This run uses the IHP SG13G2 PDK with a modified .lib file. The gates' delay, capacitance and power values were changed, so the results differ from those of the original IHP SG13G2. The other PDK files (.lef, .gds, wire RC) are unchanged.

[config.mk]
export PLATFORM = ihp-sg13g2
export DESIGN_NAME = pattern_gen
export DESIGN_NICKNAME = d
export VERILOG_FILES = /design/src/rtl/pattern_gen_pkg.sv /design/src/rtl/prbs_step64.sv /design/src/rtl/pattern_gen.sv
export SDC_FILE = /design/constraint.sdc
export NUM_CORES = 1
export LEC_CHECK = 0
export ABC_AREA = 1
export BUFFER_PORTS_ARGS = -buffer_cell sg13g2_buf_4
export CAP_MARGIN = 20
export CORE_MARGIN = 24
export CORE_UTILIZATION = 35
export CTS_CLUSTER_SIZE = 4
export DETAILED_ROUTE_END_ITERATION = 16
export LIB_FILES = /design/modified/sg13g2_stdcell_typ_1p20V_25C.lib
export SYNTH_ARGS = -nofsm -noshare
export SYNTH_HDL_FRONTEND = slang
export SYNTH_SLANG_ARGS = --single-unit
[constraint.sdc]
create_clock -name CLKF -period 2.7 [get_ports CLKF]
set_input_delay 0.54 -clock CLKF [delete_from_list [all_inputs] [get_ports CLKF]]
set_output_delay 0.54 -clock CLKF [all_outputs]
set_load 0.1 [all_outputs]
[src/rtl/pattern_gen_pkg.sv]
// pattern_gen_pkg: state encoding, MODE codes, LFSR tap masks and fixed words for pattern_gen.
// Used by pattern_gen and prbs_step64; the optional error injection is gated by PATTERN_GEN_ERR_INJ_EN.
package pattern_gen_pkg;

   typedef enum logic [1:0] {
      IDLE = 2'd0,
      SYNC = 2'd1,
      RUN  = 2'd2
   } state_t;

   localparam logic [1:0] MODE_PRBS7  = 2'd0;
   localparam logic [1:0] MODE_PRBS31 = 2'd1;
   localparam logic [1:0] MODE_COUNT  = 2'd2;
   localparam logic [1:0] MODE_ALT    = 2'd3;

   // Feedback taps: x^7+x^6+1 uses state bits 6,5; x^31+x^28+1 uses bits 30,27.
   localparam logic [30:0] TAPS_PRBS7  = 31'h0000_0060;
   localparam logic [30:0] TAPS_PRBS31 = 31'h4800_0000;
   localparam logic [30:0] MASK_PRBS7  = 31'h0000_007F;
   localparam logic [30:0] MASK_PRBS31 = 31'h7FFF_FFFF;

   localparam logic [63:0] ALT_FIRST  = 64'hAAAA_AAAA_AAAA_AAAA;
   localparam logic [63:0] ALT_SECOND = 64'h5555_5555_5555_5555;

   function automatic logic [30:0] seed_for(input logic [30:0] seed, input logic [1:0] mode);
      logic [30:0] mask;
      logic [30:0] v;
      mask = (mode == MODE_PRBS7) ? MASK_PRBS7 : MASK_PRBS31;
      v    = seed & mask;
      if (v == '0) v = mask;
      return v;
   endfunction

endpackage

[src/rtl/prbs_step64.sv]
// prbs_step64: combinational 64-bit advance of a Fibonacci LFSR (PRBS7 or PRBS31).
// The earliest serial bit lands in word[63]; next_state continues the sequence.
module prbs_step64
   import pattern_gen_pkg::*;
(
   input  logic        prbs7,
   input  logic [30:0] state,
   output logic [30:0] next_state,
   output logic [63:0] word
);

   logic [30:0] taps;
   logic [30:0] mask;
   logic [30:0] s;
   logic        fb;

   // Unrolled serial shifting; bit 0 of the state holds the newest bit.
   always_comb begin
      taps = prbs7 ? TAPS_PRBS7 : TAPS_PRBS31;
      mask = prbs7 ? MASK_PRBS7 : MASK_PRBS31;
      s    = state & mask;
      fb   = 1'b0;
      word = '0;
      for (int i = 63; i >= 0; i--) begin
         fb      = ^(s & taps);
         word[i] = fb;
         s       = {s[29:0], fb} & mask;
      end
      next_state = s;
   end

endmodule

[src/rtl/pattern_gen.sv]
// pattern_gen: SYNC preamble followed by PRBS7/PRBS31/counter/alternating test words.
// Define PATTERN_GEN_ERR_INJ_EN to enable single-bit error injection on INJ_REQ.
module pattern_gen
   import pattern_gen_pkg::*;
#(
   parameter logic [30:0] SEED      = 31'h7FFF_FFFF,
   parameter logic [63:0] SYNC_WORD = 64'hFFFF_FFFF_0000_0000
)(
   input  logic        CLKF,
   input  logic        RSTF,
   input  logic        START,
   input  logic        STOP,
   input  logic [1:0]  MODE,
   input  logic [7:0]  SYNC_LEN,
   input  logic        INJ_REQ,
   output logic [63:0] DOUT,
   output logic        DOUT_VLD,
   output logic        BUSY,
   output logic        INJ_ACK,
   output logic [31:0] WORD_CNT
);

   state_t      state;
   logic [1:0]  mode_q;
   logic [7:0]  sync_left;
   logic [30:0] lfsr;
   logic [63:0] count;
   logic        alt_odd;

   logic [1:0]  src_mode;
   logic [30:0] src_lfsr;
   logic [63:0] src_count;
   logic        src_alt;
   logic        src_prbs7;
   logic [30:0] lfsr_next;
   logic [63:0] prbs_word;
   logic [63:0] pattern_word;
   logic [63:0] run_word;
   logic [31:0] cnt_sat;
   logic        inj_fire;

   // From IDLE the emitted word is the first of a fresh run, so take seed/zero state directly.
   always_comb begin
      if (state == IDLE) begin
         src_mode  = MODE;
         src_lfsr  = seed_for(SEED, MODE);
         src_count = '0;
         src_alt   = 1'b0;
      end else begin
         src_mode  = mode_q;
         src_lfsr  = lfsr;
         src_count = count;
         src_alt   = alt_odd;
      end
      src_prbs7 = (src_mode == MODE_PRBS7);
      case (src_mode)
         MODE_PRBS7, MODE_PRBS31: pattern_word = prbs_word;
         MODE_COUNT:              pattern_word = src_count;
         default:                 pattern_word = src_alt ? ALT_SECOND : ALT_FIRST;
      endcase
      run_word = pattern_word ^ {63'd0, inj_fire};
      cnt_sat  = (WORD_CNT == 32'hFFFF_FFFF) ? WORD_CNT : WORD_CNT + 32'd1;
   end

   prbs_step64 u_step (
      .prbs7      (src_prbs7),
      .state      (src_lfsr),
      .next_state (lfsr_next),
      .word       (prbs_word)
   );

`ifdef PATTERN_GEN_ERR_INJ_EN
   logic inj_req_q;

   // A request is its rising edge, so a held INJ_REQ merges into a single corrupted word.
   always_ff @(posedge CLKF or posedge RSTF) begin
      if (RSTF) inj_req_q <= 1'b0;
      else      inj_req_q <= INJ_REQ;
   end

   assign inj_fire = (state == RUN) && INJ_REQ && !inj_req_q;
`else
   logic unused_inj_req;
   assign unused_inj_req = INJ_REQ;
   assign inj_fire       = 1'b0;
`endif

   always_ff @(posedge CLKF or posedge RSTF) begin
      if (RSTF) begin
         state     <= IDLE;
         mode_q    <= MODE_PRBS7;
         sync_left <= '0;
         lfsr      <= seed_for(SEED, MODE_PRBS31);
         count     <= '0;
         alt_odd   <= 1'b0;
         DOUT      <= '0;
         DOUT_VLD  <= 1'b0;
         BUSY      <= 1'b0;
         INJ_ACK   <= 1'b0;
         WORD_CNT  <= '0;
      end else if (state != IDLE && STOP) begin
         state    <= IDLE;
         DOUT     <= '0;
         DOUT_VLD <= 1'b0;
         BUSY     <= 1'b0;
         INJ_ACK  <= 1'b0;
      end else begin
         case (state)
            IDLE: begin
               if (START && !STOP) begin
                  mode_q   <= MODE;
                  BUSY     <= 1'b1;
                  DOUT_VLD <= 1'b1;
                  INJ_ACK  <= 1'b0;
                  if (SYNC_LEN == 8'd0) begin
                     state    <= RUN;
                     DOUT     <= run_word;
                     lfsr     <= lfsr_next;
                     count    <= src_count + 64'd1;
                     alt_odd  <= ~src_alt;
                     WORD_CNT <= 32'd1;
                  end else begin
                     state     <= (SYNC_LEN == 8'd1) ? RUN : SYNC;
                     sync_left <= SYNC_LEN - 8'd1;
                     DOUT      <= SYNC_WORD;
                     lfsr      <= src_lfsr;
                     count     <= '0;
                     alt_odd   <= 1'b0;
                     WORD_CNT  <= '0;
                  end
               end
            end
            SYNC: begin
               DOUT      <= SYNC_WORD;
               INJ_ACK   <= 1'b0;
               sync_left <= sync_left - 8'd1;
               if (sync_left == 8'd1) state <= RUN;
            end
            RUN: begin
               DOUT     <= run_word;
               INJ_ACK  <= inj_fire;
               lfsr     <= lfsr_next;
               count    <= src_count + 64'd1;
               alt_odd  <= ~src_alt;
               WORD_CNT <= cnt_sat;
            end
            default: state <= IDLE;
         endcase
      end
   end

endmodule
[ihp-sg13g2_excerpts/config.mk]
# Some lines of ihp-sg13g2/config.mk
# The design's config.mk overrides what is set with ?=.
export DONT_USE_CELLS += \
sg13g2_lgcp_1 \
sg13g2_sighold \
sg13g2_slgcp_1 \
sg13g2_dfrbp_2
export IO_PLACER_V ?= Metal2
export IO_PLACER_H ?= Metal3
export MIN_ROUTING_LAYER    ?= Metal2
export MAX_ROUTING_LAYER    ?= Metal5
[ihp-sg13g2_excerpts/tech.lef]
# Some lines of ihp-sg13g2/lef/sg13g2_tech.lef
LAYER Metal2
  TYPE ROUTING ;
  DIRECTION VERTICAL ;
  PITCH 0.48 ;
  WIDTH 0.20 ;
END Metal2
LAYER Metal3
  TYPE ROUTING ;
  DIRECTION HORIZONTAL ;
  PITCH 0.42 ;
  WIDTH 0.20 ;
END Metal3
LAYER Metal4
  TYPE ROUTING ;
  DIRECTION VERTICAL ;
  PITCH 0.48 ;
  WIDTH 0.20 ;
END Metal4
LAYER Metal5
  TYPE ROUTING ;
  DIRECTION HORIZONTAL ;
  PITCH 0.42 ;
  WIDTH 0.20 ;
END Metal5
# Some lines of ihp-sg13g2/lef/sg13g2_stdcell.lef
SITE CoreSite
  CLASS CORE ;
  SIZE 0.48 BY 3.78 ;
END CoreSite
[ihp-sg13g2_excerpts/setRC.tcl]
# Some lines of ihp-sg13g2/setRC.tcl
# Resistance in kohm and capacitance in pF, per um of wire. Final timing uses extracted values instead.
set_layer_rc -layer Metal2 -resistance 2.53519E-03 -capacitance 1.69121E-04
set_layer_rc -layer Metal3 -resistance 1.54329E-03 -capacitance 1.82832E-04
set_layer_rc -layer Metal4 -resistance 6.31424E-04 -capacitance 1.66454E-04
set_layer_rc -layer Metal5 -resistance 6.84051E-04 -capacitance 8.57431E-05
set_wire_rc -signal -resistance 2.07259E-03 -capacitance 1.73072E-04
set_wire_rc -clock -resistance 2.48603E-03 -capacitance 1.44812E-04
[ihp-sg13g2_excerpts/modified/cells.lib]
/* modified .lib (not the original values) */
/* An excerpt, not the whole library; the values are the modified ones that the flow read. Cells:
   for some kinds of gate, the type with the most instances after synthesis. It also covers part of
   the worst setup path after synthesis. Some of that path's arcs have their delay table, with only
   the index points near the path's slews and loads. Where several tables fit an arc's edges, the
   slowest sets its delay; tables that set no delay on this path are left out. The other tables are
   samples, cut to their first index points. Other cells, attributes and tables are omitted. */
/* /design/modified/sg13g2_stdcell_typ_1p20V_25C.lib (modified) */
library (sg13g2_stdcell_typ_1p20V_25C) {
  delay_model : table_lookup;
  capacitive_load_unit (1,pf);
  leakage_power_unit : "1pW";
  time_unit : "1ns";
  voltage_unit : "1V";
  nom_voltage : 1.2;
  power_lut_template (POWER_7x7ds1) {
    variable_1 : input_transition_time;
    variable_2 : total_output_net_capacitance;
  }
  lu_table_template (TIMING_DELAY_7x7ds1) {
    variable_1 : input_net_transition;
    variable_2 : total_output_net_capacitance;
  }
  power_lut_template (passive_POWER_7x1ds1) {
    variable_1 : input_transition_time;
  }
  cell (sg13g2_a21oi_1) {
    area : 9.072;
    cell_leakage_power : 57.2385;
    pin (Y) {
      direction : "output";
      function : "!((A1*A2)+B1)";
      timing () {
        related_pin : "A1";
        timing_sense : negative_unate;
        timing_type : combinational;
        cell_fall (TIMING_DELAY_7x7ds1) {
          index_1 ("0.0186, 0.0966");
          index_2 ("0.001, 0.0234");
          values ( \
            "0.0236923, 0.0805662", \
            "0.0411796, 0.105772" \
          );
        }
      }
    }
    pin (A1) {
      direction : "input";
      capacitance : 0.00289336;
      rise_capacitance : 0.00286648;
      fall_capacitance : 0.00292024;
    }
    pin (A2) {
      direction : "input";
      capacitance : 0.00292751;
      rise_capacitance : 0.00297199;
      fall_capacitance : 0.00288303;
    }
    pin (B1) {
      direction : "input";
      capacitance : 0.00276316;
      rise_capacitance : 0.00283085;
      fall_capacitance : 0.00269548;
    }
  }
  cell (sg13g2_and2_1) {
    area : 9.072;
    cell_leakage_power : 111.464;
    pin (X) {
      direction : "output";
      function : "(A*B)";
      timing () {
        related_pin : "A";
        timing_sense : positive_unate;
        timing_type : combinational;
        cell_rise (TIMING_DELAY_7x7ds1) {
          index_1 ("0.0186, 0.0966, 0.174");
          index_2 ("0.001, 0.0234");
          values ( \
            "0.0351377, 0.0715935", \
            "0.0521982, 0.0891699", \
            "0.0633938, 0.100803" \
          );
        }
      }
    }
    pin (A) {
      direction : "input";
      capacitance : 0.00246628;
      rise_capacitance : 0.00246804;
      fall_capacitance : 0.00246452;
    }
    pin (B) {
      direction : "input";
      capacitance : 0.00246004;
      rise_capacitance : 0.00251181;
      fall_capacitance : 0.00240826;
    }
  }
  cell (sg13g2_buf_1) {
    area : 7.2576;
    cell_leakage_power : 83.8409;
    pin (X) {
      direction : "output";
      function : "A";
    }
    pin (A) {
      direction : "input";
      capacitance : 0.00239919;
      rise_capacitance : 0.00243029;
      fall_capacitance : 0.00236809;
    }
  }
  cell (sg13g2_buf_2) {
    area : 9.072;
    pin (X) {
      direction : "output";
      function : "A";
      timing () {
        related_pin : "A";
        timing_sense : positive_unate;
        timing_type : combinational;
        cell_fall (TIMING_DELAY_7x7ds1) {
          index_1 ("0.0186, 0.0966");
          index_2 ("0.001, 0.0468");
          values ( \
            "0.0488382, 0.0980544", \
            "0.077863, 0.128119" \
          );
        }
      }
    }
    pin (A) {
      direction : "input";
      capacitance : 0.00277642;
      rise_capacitance : 0.00282278;
      fall_capacitance : 0.00273005;
    }
  }
  cell (sg13g2_dfrbpq_1) {
    area : 48.9888;
    cell_leakage_power : 484.99;
    pin (Q) {
      direction : "output";
      function : "IQ";
      timing () {
        related_pin : "CLK";
        timing_sense : non_unate;
        timing_type : rising_edge;
        cell_rise (TIMING_DELAY_7x7ds1) {
          index_1 ("0.0186, 0.0966, 0.174");
          index_2 ("0.001, 0.0234, 0.039");
          values ( \
            "0.0844085, 0.11964, 0.143031", \
            "0.104697, 0.140239, 0.163692", \
            "0.118558, 0.154035, 0.177482" \
          );
        }
      }
    }
    pin (CLK) {
      direction : "input";
      capacitance : 0.00199417;
      rise_capacitance : 0.00213793;
      fall_capacitance : 0.00182645;
      internal_power () {
        rise_power (passive_POWER_7x1ds1) {
          index_1 ("0.0186, 0.0966");
          values ( \
            "0.0141399, 0.0136454" \
          );
        }
      }
    }
    pin (D) {
      direction : "input";
      capacitance : 0.00102213;
      rise_capacitance : 0.00101486;
      fall_capacitance : 0.0010294;
    }
    pin (RESET_B) {
      direction : "input";
      capacitance : 0.0036624;
      rise_capacitance : 0.00366954;
      fall_capacitance : 0.00365643;
    }
    ff (IQ,IQN) {
      clear : "RESET_B'";
      clocked_on : "CLK";
      next_state : "D";
    }
  }
  cell (sg13g2_inv_1) {
    area : 5.4432;
    cell_leakage_power : 37.8019;
    pin (Y) {
      direction : "output";
      function : "!(A)";
      timing () {
        related_pin : "A";
        timing_sense : negative_unate;
        timing_type : combinational;
        cell_rise (TIMING_DELAY_7x7ds1) {
          index_1 ("0.0186, 0.0966");
          index_2 ("0.001, 0.0234");
          values ( \
            "0.0176856, 0.0730113", \
            "0.0342567, 0.109546" \
          );
        }
      }
    }
    pin (A) {
      direction : "input";
      capacitance : 0.00229396;
      rise_capacitance : 0.00233536;
      fall_capacitance : 0.00225257;
    }
  }
  cell (sg13g2_nand2_1) {
    area : 7.2576;
    cell_leakage_power : 63.3716;
    pin (Y) {
      direction : "output";
      function : "!(A*B)";
      timing () {
        related_pin : "B";
        timing_sense : negative_unate;
        timing_type : combinational;
        cell_fall (TIMING_DELAY_7x7ds1) {
          index_1 ("0.0186, 0.0966");
          index_2 ("0.001, 0.0234, 0.039");
          values ( \
            "0.0262957, 0.0961313, 0.143894", \
            "0.0447708, 0.123795, 0.172146" \
          );
        }
      }
    }
    pin (A) {
      direction : "input";
      capacitance : 0.00294365;
      rise_capacitance : 0.00298619;
      fall_capacitance : 0.0029011;
    }
    pin (B) {
      direction : "input";
      capacitance : 0.00303768;
      rise_capacitance : 0.00315795;
      fall_capacitance : 0.0029174;
    }
  }
  cell (sg13g2_nor2_1) {
    area : 7.2576;
    cell_leakage_power : 87.8989;
    pin (Y) {
      direction : "output";
      function : "!(A+B)";
      timing () {
        related_pin : "B";
        timing_sense : negative_unate;
        timing_type : combinational;
        cell_fall (TIMING_DELAY_7x7ds1) {
          index_1 ("0.0186, 0.0966");
          index_2 ("0.001, 0.0234, 0.039");
          values ( \
            "0.0146989, 0.0494062, 0.0725014", \
            "0.0289417, 0.0802533, 0.105318" \
          );
        }
      }
      internal_power () {
        related_pin : "B";
        rise_power (POWER_7x7ds1) {
          index_1 ("0.0186, 0.0966, 0.174");
          index_2 ("0.001, 0.0234");
          values ( \
            "0.00326349, 0.00387389", \
            "0.00314161, 0.00350383", \
            "0.00336674, 0.00347151" \
          );
        }
      }
    }
    pin (A) {
      direction : "input";
      capacitance : 0.0022501;
      rise_capacitance : 0.00222901;
      fall_capacitance : 0.00227119;
    }
    pin (B) {
      direction : "input";
      capacitance : 0.0021601;
      rise_capacitance : 0.00221465;
      fall_capacitance : 0.00210555;
    }
  }
  cell (sg13g2_o21ai_1) {
    area : 9.072;
    cell_leakage_power : 78.5168;
    pin (Y) {
      direction : "output";
      function : "!((A1+A2)*B1)";
      timing () {
        related_pin : "B1";
        timing_sense : negative_unate;
        timing_type : combinational;
        when : "(!A1 * A2)";
        cell_fall (TIMING_DELAY_7x7ds1) {
          index_1 ("0.0186, 0.0966");
          index_2 ("0.001, 0.0234, 0.039");
          values ( \
            "0.0164876, 0.0677273, 0.10243", \
            "0.0277121, 0.0890487, 0.124273" \
          );
        }
      }
      internal_power () {
        related_pin : "B1";
        rise_power (POWER_7x7ds1) {
          index_1 ("0.0186, 0.0966");
          index_2 ("0.001, 0.0234");
          values ( \
            "0.00189875, 0.00247455", \
            "0.0017268, 0.00220992" \
          );
        }
      }
    }
    pin (A1) {
      direction : "input";
      capacitance : 0.00330412;
      rise_capacitance : 0.0033949;
      fall_capacitance : 0.00321334;
    }
    pin (A2) {
      direction : "input";
      capacitance : 0.00327379;
      rise_capacitance : 0.00345699;
      fall_capacitance : 0.00309059;
    }
    pin (B1) {
      direction : "input";
      capacitance : 0.00314544;
      rise_capacitance : 0.00323363;
      fall_capacitance : 0.00305725;
    }
  }
  cell (sg13g2_or4_1) {
    area : 14.5152;
    cell_leakage_power : 64.5367;
    pin (X) {
      direction : "output";
      function : "(A+B+C+D)";
      timing () {
        related_pin : "A";
        timing_sense : positive_unate;
        timing_type : combinational;
        cell_rise (TIMING_DELAY_7x7ds1) {
          index_1 ("0.0186, 0.0966, 0.174");
          index_2 ("0.001, 0.0234");
          values ( \
            "0.047285, 0.0960337", \
            "0.077441, 0.126083", \
            "0.0982793, 0.147785" \
          );
        }
      }
    }
    pin (A) {
      direction : "input";
      capacitance : 0.00243258;
      rise_capacitance : 0.00244496;
      fall_capacitance : 0.0024202;
    }
    pin (B) {
      direction : "input";
      capacitance : 0.00234732;
      rise_capacitance : 0.00238032;
      fall_capacitance : 0.00231434;
    }
    pin (C) {
      direction : "input";
      capacitance : 0.00231653;
      rise_capacitance : 0.00236445;
      fall_capacitance : 0.00226861;
    }
    pin (D) {
      direction : "input";
      capacitance : 0.00223935;
      rise_capacitance : 0.00233738;
      fall_capacitance : 0.00214133;
    }
  }
  cell (sg13g2_tielo) {
    area : 7.2576;
    cell_leakage_power : 57.848;
    pin (L_LO) {
      direction : "output";
      function : "0";
    }
  }
  cell (sg13g2_xnor2_1) {
    area : 14.5152;
    cell_leakage_power : 138.285;
    pin (Y) {
      direction : "output";
      function : "!(A^B)";
      timing () {
        related_pin : "B";
        timing_sense : positive_unate;
        timing_type : combinational;
        when : "A";
        cell_rise (TIMING_DELAY_7x7ds1) {
          index_1 ("0.0186, 0.0966, 0.174");
          index_2 ("0.001, 0.0234");
          values ( \
            "0.0408431, 0.0809376", \
            "0.0601986, 0.101197", \
            "0.0730074, 0.114542" \
          );
        }
      }
      timing () {
        related_pin : "B";
        timing_sense : non_unate;
        timing_type : combinational;
        cell_rise (TIMING_DELAY_7x7ds1) {
          index_1 ("0.0186, 0.0966, 0.174");
          index_2 ("0.001, 0.0234");
          values ( \
            "0.028284, 0.108126", \
            "0.0452635, 0.129734", \
            "0.0559123, 0.150298" \
          );
        }
      }
    }
    pin (A) {
      direction : "input";
      capacitance : 0.00584666;
      rise_capacitance : 0.00588118;
      fall_capacitance : 0.00581214;
    }
    pin (B) {
      direction : "input";
      capacitance : 0.00529184;
      rise_capacitance : 0.00531399;
      fall_capacitance : 0.00526969;
    }
  }
}
# results with the modified .lib
### Yosys cells after proc, flatten, opt, wreduce, memory -nomap -nowiden

Cells that the tools add are included.

* flip-flop bits (word level): 206
* word-level logic and storage cells: 287
* input bits: 15

* multiplexer cells: 41
* bitwise gates (word level): 131
* add/subtract/negate cells: 4
* reduce and logical (&&, ||, !) cells: 88
* equality and inequality tests: 13

Operators by type and width (number)
* $and 31x31->31: 129
* $reduce_xor 31->1: 64
* $mux 64: 7
* $pmux 64 s2: 2
* $pmux 64 s3: 1
* $mux 31: 6
* $add 64x1->64 const B: 1
* $mux 32: 2
* $pmux 32 s2: 1
* $pmux 31 s2: 1
* $add 32x1->32 const B: 1
* $eq 32x32->1 const B: 1
* $eq 8x1->1 const B: 2
* $mux 8: 2
* $pmux 8 s2: 1
* $sub 8x1->8 const B: 2
* $mux 2: 6
* $reduce_bool 2->1: 5
* $mux 1: 9
* $reduce_and 3->1: 3
* $logic_not 8->1: 1
* $reduce_and 4->1: 2
* $logic_not 2->1: 3
* $ne 2x2->1 const B: 3
* 14 further kinds: 22

### Logic depth before layout (Yosys ltp)

* depth in word-level cells: 201
* mapped depth: 25
* gate-level depth less buffers: 20

### Modules after synthesis

A second synthesis with hierarchy kept.

* cells, all modules: 1824
* area, all modules: 24524.1 sq um

By module, submodules not included
* pattern_gen: times used 1, seq. area each 10042.7 sq um, area each 21344.5 sq um, cells each 1500
* prbs_step64: times used 1, seq. area each 0.0 sq um, area each 3179.6 sq um, cells each 324

### Worst setup path before layout

No wires, ideal clock.

* path type: input-to-reg
* start: input MODE[1]
* end: register DOUT[0]
* arrival: 1666 ps
* setup slack: 971 ps
* cell stages on the path: 22
* library setup time: 63 ps
* path buffers: 4
* path through: nand2_1 > o21ai_1 > buf_4 > nor2_1 > buf_2 > inv_1 > buf_4 > nor2_1 > a22oi_1 > buf_2 > inv_1 > xnor2_1 > inv_1 > xnor2_1 > nor2_1 > nor2_2 > xnor2_1 > xnor2_1 > xnor2_1 > a21oi_1 > o21ai_1 > o21ai_1

* word-level cells in the longest chain between the ends: 200

Ends and longest elaborated chain
* start: declaration: line pattern_gen.sv:13 `input logic [1:0] MODE,`
* $logic_not 2->1 or $mux 2 (tied branches): line pattern_gen_pkg.sv:28, pattern_gen.sv:44
* $mux 31 or $logic_not 2->1 (tied branches): line pattern_gen_pkg.sv:28, pattern_gen.sv:55, pattern_gen.sv:56
* $mux 31 (on tied branches): line pattern_gen.sv:44, prbs_step64.sv:20
* $and 31x31->31: line prbs_step64.sv:21 `s = state & mask;`
* $and 31x31->31: line prbs_step64.sv:25 `fb = ^(s & taps);`
* $reduce_xor 31->1: line prbs_step64.sv:25
* $and 31x31->31: line prbs_step64.sv:27 `s = {s[29:0], fb} & mask;`
* $and 31x31->31: line prbs_step64.sv:25
* [... 184 more ...]
* $and 31x31->31: line prbs_step64.sv:27
* $and 31x31->31: line prbs_step64.sv:25
* $reduce_xor 31->1: line prbs_step64.sv:25
* $pmux 64 s2 *: line pattern_gen.sv:56 `case (src_mode)`
* $mux 64: line pattern_gen.sv:115 `if (SYNC_LEN == 8'd0) begin`
* $mux 64: line pattern_gen.sv:110 `if (START && !STOP) begin`
* $pmux 64 s3 *: line pattern_gen.sv:108 `case (state)`
* $mux 64 *: line pattern_gen.sv:101 `end else if (state != IDLE && STOP) begin`
* end signal: assignment: line pattern_gen.sv:117 `DOUT <= run_word;`
* end signal: assignment: line pattern_gen.sv:140 `DOUT <= run_word;`
* end: declaration: line pattern_gen.sv:16 `output logic [63:0] DOUT,`

Mark *: on every way between the ends. The rest lies on a longest branch, timed or not. The select of a mux whose other input is x is not followed.
A chain may end at the register's enable or synchronous reset.

### Worst setup path after layout

* start: register state[1]
* end: register count[63]

* word-level cells in the longest chain between the ends: 6

Ends and longest elaborated chain
* start: declaration: line pattern_gen.sv:23 `state_t state;`
* start signal: assignment: line pattern_gen.sv:123 `state <= (SYNC_LEN == 8'd1) ? RUN : SYNC;`
* $logic_not 2->1: line pattern_gen.sv:44, pattern_gen.sv:108
* $mux 64: line pattern_gen.sv:44 `if (state == IDLE) begin`
* $add 64x1->64: line pattern_gen.sv:119, pattern_gen.sv:143
* $mux 64: line pattern_gen.sv:115
* $mux 64: line pattern_gen.sv:110
* $pmux 64 s2: line pattern_gen.sv:108
* end signal: assignment: line pattern_gen.sv:119 `count <= src_count + 64'd1;`
* end signal: assignment: line pattern_gen.sv:143 `count <= src_count + 64'd1;`
* end: declaration: line pattern_gen.sv:27 `logic [63:0] count;`

Several ways; a longest one is shown, not always the timed one. The select of a mux whose other input is x is not followed.

### Cells and area after synthesis, for the excerpt's cell types

Instances and area
* nor2_1: number 271, area of all instances 1966.8 sq um
* o21ai_1: number 269, area of all instances 2440.4 sq um
* inv_1: number 268, area of all instances 1458.8 sq um
* nand2_1: number 252, area of all instances 1828.9 sq um
* dfrbpq_1: number 205, area of all instances 10042.7 sq um
* a21oi_1: number 97, area of all instances 880.0 sq um
* buf_1: number 91, area of all instances 660.4 sq um
* xnor2_1: number 71, area of all instances 1030.6 sq um
* and2_1: number 12, area of all instances 108.9 sq um
* buf_2: number 11, area of all instances 99.8 sq um
* or4_1: number 1, area of all instances 14.5 sq um
* tielo: number 1, area of all instances 7.3 sq um
* types not in the excerpt (22): number 393, area of all instances 4525.2 sq um
* total: number 1942, area of all instances 25064.2 sq um

### Worst setup path after synthesis, arc by arc

No wires, ideal clock.

* path type: input-to-reg
* input arrival: 0.5400 ns

Arc by arc
* nand2_1: pins B->Y, edge in and out rise->fall, input slew 0.0000 ns, fanout 1, output load 0.0031 pF, cell delay 0.0281 ns, arrival at the output 0.5681 ns
* o21ai_1: pins B1->Y, edge in and out fall->rise, input slew 0.0234 ns, fanout 1, output load 0.0041 pF, cell delay 0.0208 ns, arrival at the output 0.5889 ns
* buf_4: pins A->X, edge in and out rise->rise, input slew 0.0418 ns, fanout 10, output load 0.0245 pF, cell delay 0.0820 ns, arrival at the output 0.6710 ns
* nor2_1: pins A->Y, edge in and out rise->fall, input slew 0.0338 ns, fanout 1, output load 0.0027 pF, cell delay 0.0232 ns, arrival at the output 0.6941 ns
* buf_2: pins A->X, edge in and out fall->fall, input slew 0.0152 ns, fanout 9, output load 0.0225 pF, cell delay 0.0706 ns, arrival at the output 0.7647 ns
* inv_1: pins A->Y, edge in and out fall->rise, input slew 0.0374 ns, fanout 3, output load 0.0085 pF, cell delay 0.0419 ns, arrival at the output 0.8066 ns
* buf_4: pins A->X, edge in and out rise->rise, input slew 0.0393 ns, fanout 10, output load 0.0291 pF, cell delay 0.0840 ns, arrival at the output 0.8906 ns
* nor2_1: pins B->Y, edge in and out rise->fall, input slew 0.0372 ns, fanout 3, output load 0.0082 pF, cell delay 0.0306 ns, arrival at the output 0.9212 ns
* a22oi_1: pins A1->Y, edge in and out fall->rise, input slew 0.0263 ns, fanout 1, output load 0.0028 pF, cell delay 0.0406 ns, arrival at the output 0.9618 ns
* buf_2: pins A->X, edge in and out rise->rise, input slew 0.0392 ns, fanout 7, output load 0.0335 pF, cell delay 0.0927 ns, arrival at the output 1.0545 ns
* inv_1: pins A->Y, edge in and out rise->fall, input slew 0.0628 ns, fanout 1, output load 0.0058 pF, cell delay 0.0391 ns, arrival at the output 1.0936 ns
* xnor2_1: pins A->Y, edge in and out fall->rise, input slew 0.0280 ns, fanout 3, output load 0.0141 pF, cell delay 0.0811 ns, arrival at the output 1.1747 ns
* inv_1: pins A->Y, edge in and out rise->fall, input slew 0.0907 ns, fanout 2, output load 0.0087 pF, cell delay 0.0555 ns, arrival at the output 1.2302 ns
* xnor2_1: pins A->Y, edge in and out fall->rise, input slew 0.0396 ns, fanout 3, output load 0.0110 pF, cell delay 0.0726 ns, arrival at the output 1.3028 ns
* nor2_1: pins B->Y, edge in and out rise->fall, input slew 0.0784 ns, fanout 1, output load 0.0040 pF, cell delay 0.0321 ns, arrival at the output 1.3349 ns
* nor2_2: pins B->Y, edge in and out fall->rise, input slew 0.0269 ns, fanout 3, output load 0.0130 pF, cell delay 0.0472 ns, arrival at the output 1.3821 ns
* xnor2_1: pins B->Y, edge in and out rise->rise, input slew 0.0482 ns, fanout 2, output load 0.0082 pF, cell delay 0.0612 ns, arrival at the output 1.4433 ns
* xnor2_1: pins B->Y, edge in and out rise->rise, input slew 0.0610 ns, fanout 2, output load 0.0085 pF, cell delay 0.0652 ns, arrival at the output 1.5084 ns
* xnor2_1: pins B->Y, edge in and out rise->rise, input slew 0.0629 ns, fanout 2, output load 0.0057 pF, cell delay 0.0604 ns, arrival at the output 1.5688 ns
* a21oi_1: pins A1->Y, edge in and out rise->fall, input slew 0.0501 ns, fanout 1, output load 0.0031 pF, cell delay 0.0364 ns, arrival at the output 1.6052 ns
* o21ai_1: pins A2->Y, edge in and out fall->rise, input slew 0.0266 ns, fanout 1, output load 0.0032 pF, cell delay 0.0417 ns, arrival at the output 1.6469 ns
* o21ai_1: pins B1->Y, edge in and out rise->fall, input slew 0.0377 ns, fanout 1, output load 0.0010 pF, cell delay 0.0193 ns, arrival at the output 1.6662 ns

* arrival: 1.6662 ns
* data required time: 2.6371 ns
* setup slack: 0.9708 ns

# results with the modified .lib
==> flow_summary.json <==
{
  "netlist.area_leader.share_pct": 40.1,
  "drt_iter0_drc": 815,
  "diodes": 0,
  "synth_top_area_cell": "dfrbpq_1",
  "hp-class": "reg2reg",
  "clock_tree.root_cell": "buf_8",
  "multi_input_comb_area_um2": 12200,
  "gp_congestion": 0.511,
  "via_count": 13700,
  "synth_area_um2": 25100,
  "drt-metal2-wl_um": 29000,
  "path_cells": "nor2_2, inv_4, buf_1, nand2_2, nor2_2, nand2_2, nor2_2, nand3_1, nor4_2, nand3_1, nor4_2, nand3_1, nor3_2, nand3_1, nor3_2, nand3_1, and2_1, o21ai_1",
  "rows": 70,
  "ys_seq_area_share_pct": 40.1,
  "syn_nets": 1957,
  "ys_types": 34,
  "wl_metal4_um": 3670,
  "cp_slowest_cell": "nand3_1",
  "endpoint_kind": "register",
  "r2r_cells": 18,
  "nFillCells": 4384,
  "rsz0062_at_grt": "no",
  "path_class": "reg2reg",
  "final_layout_size_suffix_gt1_share_pct": 12.1,
  "port_buffers": 111,
  "mostFrequentLayoutCells": "nor2_1, inv_1, o21ai_1",
  "r2r_start": "state[1]$_DFFE_PP0P_",
  "die_x_um": 316,
  "clock_latency_ns": 0.28,
  "grt_usage_pct": 7.80,
  "overflow": 0,
  "slowest_delay_ns": 0.18,
  "cts_tree": "done",
  "cpMostUsedCell": "nand3_1",
  "maxSlewHeadroom_pct": 86.4,
  "taps": 0,
  "syn_area_per_cell_um2": 12.9,
  "cts_hold_buf": 0,
  "reg2reg_to": "count[63]$_DFFE_PP0P_",
  "area_growth_pct": 16.9,
  "wl_metal3_um": 27500,
  "layout.nets": 2161,
  "clock-sinks": 205,
  "routed_wl_um": 60200,
  "worstSetupPathDepth": 18,
  "path_max_fanout": 6,
  "path_clk_slew_ns": 0.02,
  "coreArea_um2": 70700,
  "vdd_drop_max_mv": 16.7,
  "status": "completed",
  "post_cts_resize_count": 0,
  "first_pass_iters": 4,
  "max-cap-violations": 0,
  "layout_commonest_cell": "nor2_1",
  "grt_antenna_before_repair": 0,
  "synth_warnings": 1,
  "io_pins": 114,
  "cts.path.max_buffers": 3,
  "die_h_um": 316,
  "cp-startpoint": "state[1]$_DFFE_PP0P_",
  "path_buf_inv": 2,
  "ant_nets": 0,
  "finalHoldViolations": 0,
  "p_per_area_nw_per_um2": 871,
  "cts_buffers": 61,
  "crit_end": "count[63]$_DFFE_PP0P_",
  "setup_viol": 0,
  "ctsHtreeMaxLevel": 3,
  "grt_pass1_wl_um": 91800,
  "timing.hold.ws_ns": 0.154,
  "hpwl_um": 48300,
  "drc_errors": 0,
  "critPathRequiredTime_ns": 2.90,
  "drv_fanout": 0,
  "register_area_um2": 10000,
  "p_leak_nw": 2680,
  "synth_cells": 1942,
  "post-cts-setup-buffers": 0,
  "worstSetupStartpointType": "register",
  "cpLargestDelayFamily": "simple AND/OR/NAND/NOR gates",
  "layout_min_cycle_time_ns": 1.99,
  "dieArea_um2": 99600,
  "wl_per_cell_um": 28.0,
  "slew_violations": 0,
  "grt_pass1_vias": 13300,
  "r2r_slack_ns": 0.71,
  "initial_utilization_pct": 35.4,
  "fmax_ghz": 0.503,
  "synth_seq_cells": 205,
  "worst_pin_slew_ns": 0.342,
  "arrival_ns": 2.19,
  "vias_per_cell": 6.35,
  "min_period_over_period_pct": 73.7,
  "ys_top_cells_by_area": "dfrbpq_1, o21ai_1, nor2_1",
  "grt_max_degree": 9,
  "fin_setup_tns_ns": 0,
  "clock_skew_ns": 0.0232
}
-- final cells by class --
class                           count  share of cell area (%)
Multi-Input combinational cell   1333                    41.6
Clock buffer                       66                    9.44
Clock inverter                      1                  0.0186
Tie cell                            1                  0.0248
Inverter                          276                    5.21
Sequential cell                   205                    34.3
Timing Repair Buffer              268                    9.39
-- cells in the mapped netlist --
| library cell | count |
|---|---|
| nor2_1 | 271 |
| o21ai_1 | 269 |
| inv_1 | 268 |
| nand2_1 | 252 |
| dfrbpq_1 | 205 |
| nor3_1 | 112 |
| a21oi_1 | 97 |
| buf_1 | 91 |
| xnor2_1 | 71 |
| a22oi_1 | 46 |
| nor3_2 | 36 |
| nand3_1 | 35 |
| nor2b_1 | 29 |
| nor2_2 | 26 |
| xor2_1 | 19 |
| nor4_1 | 14 |
| and2_1 | 12 |
| buf_4 | 12 |
| buf_2 | 11 |
| buf_8 | 11 |
| nand2b_1 | 11 |
| a21o_1 | 8 |
| nand2_2 | 6 |
| inv_2 | 5 |
| nand3b_1 | 5 |
| nor4_2 | 5 |
| nand4_1 | 4 |
| inv_4 | 3 |
| a21oi_2 | 2 |
| buf_16 | 2 |
| and3_1 | 1 |
| nor2b_2 | 1 |
| or4_1 | 1 |
| tielo | 1 |
-- state kept, by name, summed over array words and instances (netlist names) --
register	flops
BUSY	1
count	64
mode_q	2
alt_odd	1
sync_left	8
DOUT	64
WORD_CNT	32
lfsr	31
state	2
-- worst min path at each step --
stage                               end  cells after the start                     start
2_1_floorplan  sync_left[6]$_DFFE_PP0P_                      2  sync_left[6]$_DFFE_PP0P_
3_3_place_gp       count[1]$_DFFE_PP0P_                      2      count[1]$_DFFE_PP0P_
3_5_place_dp      count[36]$_DFFE_PP0P_                      2     count[36]$_DFFE_PP0P_
4_1_cts            count[4]$_DFFE_PP0P_                      2      count[4]$_DFFE_PP0P_
5_1_grt            count[4]$_DFFE_PP0P_                      2      count[4]$_DFFE_PP0P_
6_report          count[15]$_DFFE_PP0P_                      2     count[15]$_DFFE_PP0P_
-- metal layers --
metal	global-route usage, %	up-vias	part of all wire, %
Metal2	18.7	6332	48
Metal1	-	6821	-
Metal3	12.8	497	46
Metal4	0.386	6	6.1
Metal5	0	-	0.013
-- worst min-delay path: cells and delay by family, from the launching register on --
kind               cells  cell delay (ns)
AOI/OAI and AO/OA      1             0.02
DFF                    1             0.09
and+or+nand+nor        1             0.03
-- where the power goes --
group | internal, mW | switching [mW]
sequential | 6.88 | 0.415
combinational | 4.29 | 6.94
clock | 5.81 | 1.19
-- kinds of logic after synthesis --
kind of cell / after synthesis / share of synthesized area, %
buffers and inverters: 403 / 11.2
flip-flops: 205 / 40.1
AND/OR/NAND/NOR: 821 / 27.7
XOR/XNOR: 90 / 5.21
AO/OA/AOI/OAI: 422 / 15.8
other: 1 / 0.0290
-- metrics by stage --
stage,util (%),std cells,instance area (um2),setup slack [ns],total power [mW]
finish,41.4,2150,29300,0.711,25.5
detailed placement,37.5,2083,26500,0.568,18.4
floorplan,-,1942,25100,0.0501,15.2
global route,41.4,2150,29300,0.525,26.6
global placement,37.5,2083,26500,0.611,18.4
CTS,41.4,2150,29300,0.732,25.5
Note: power is estimated with default switching activity, not from simulation.
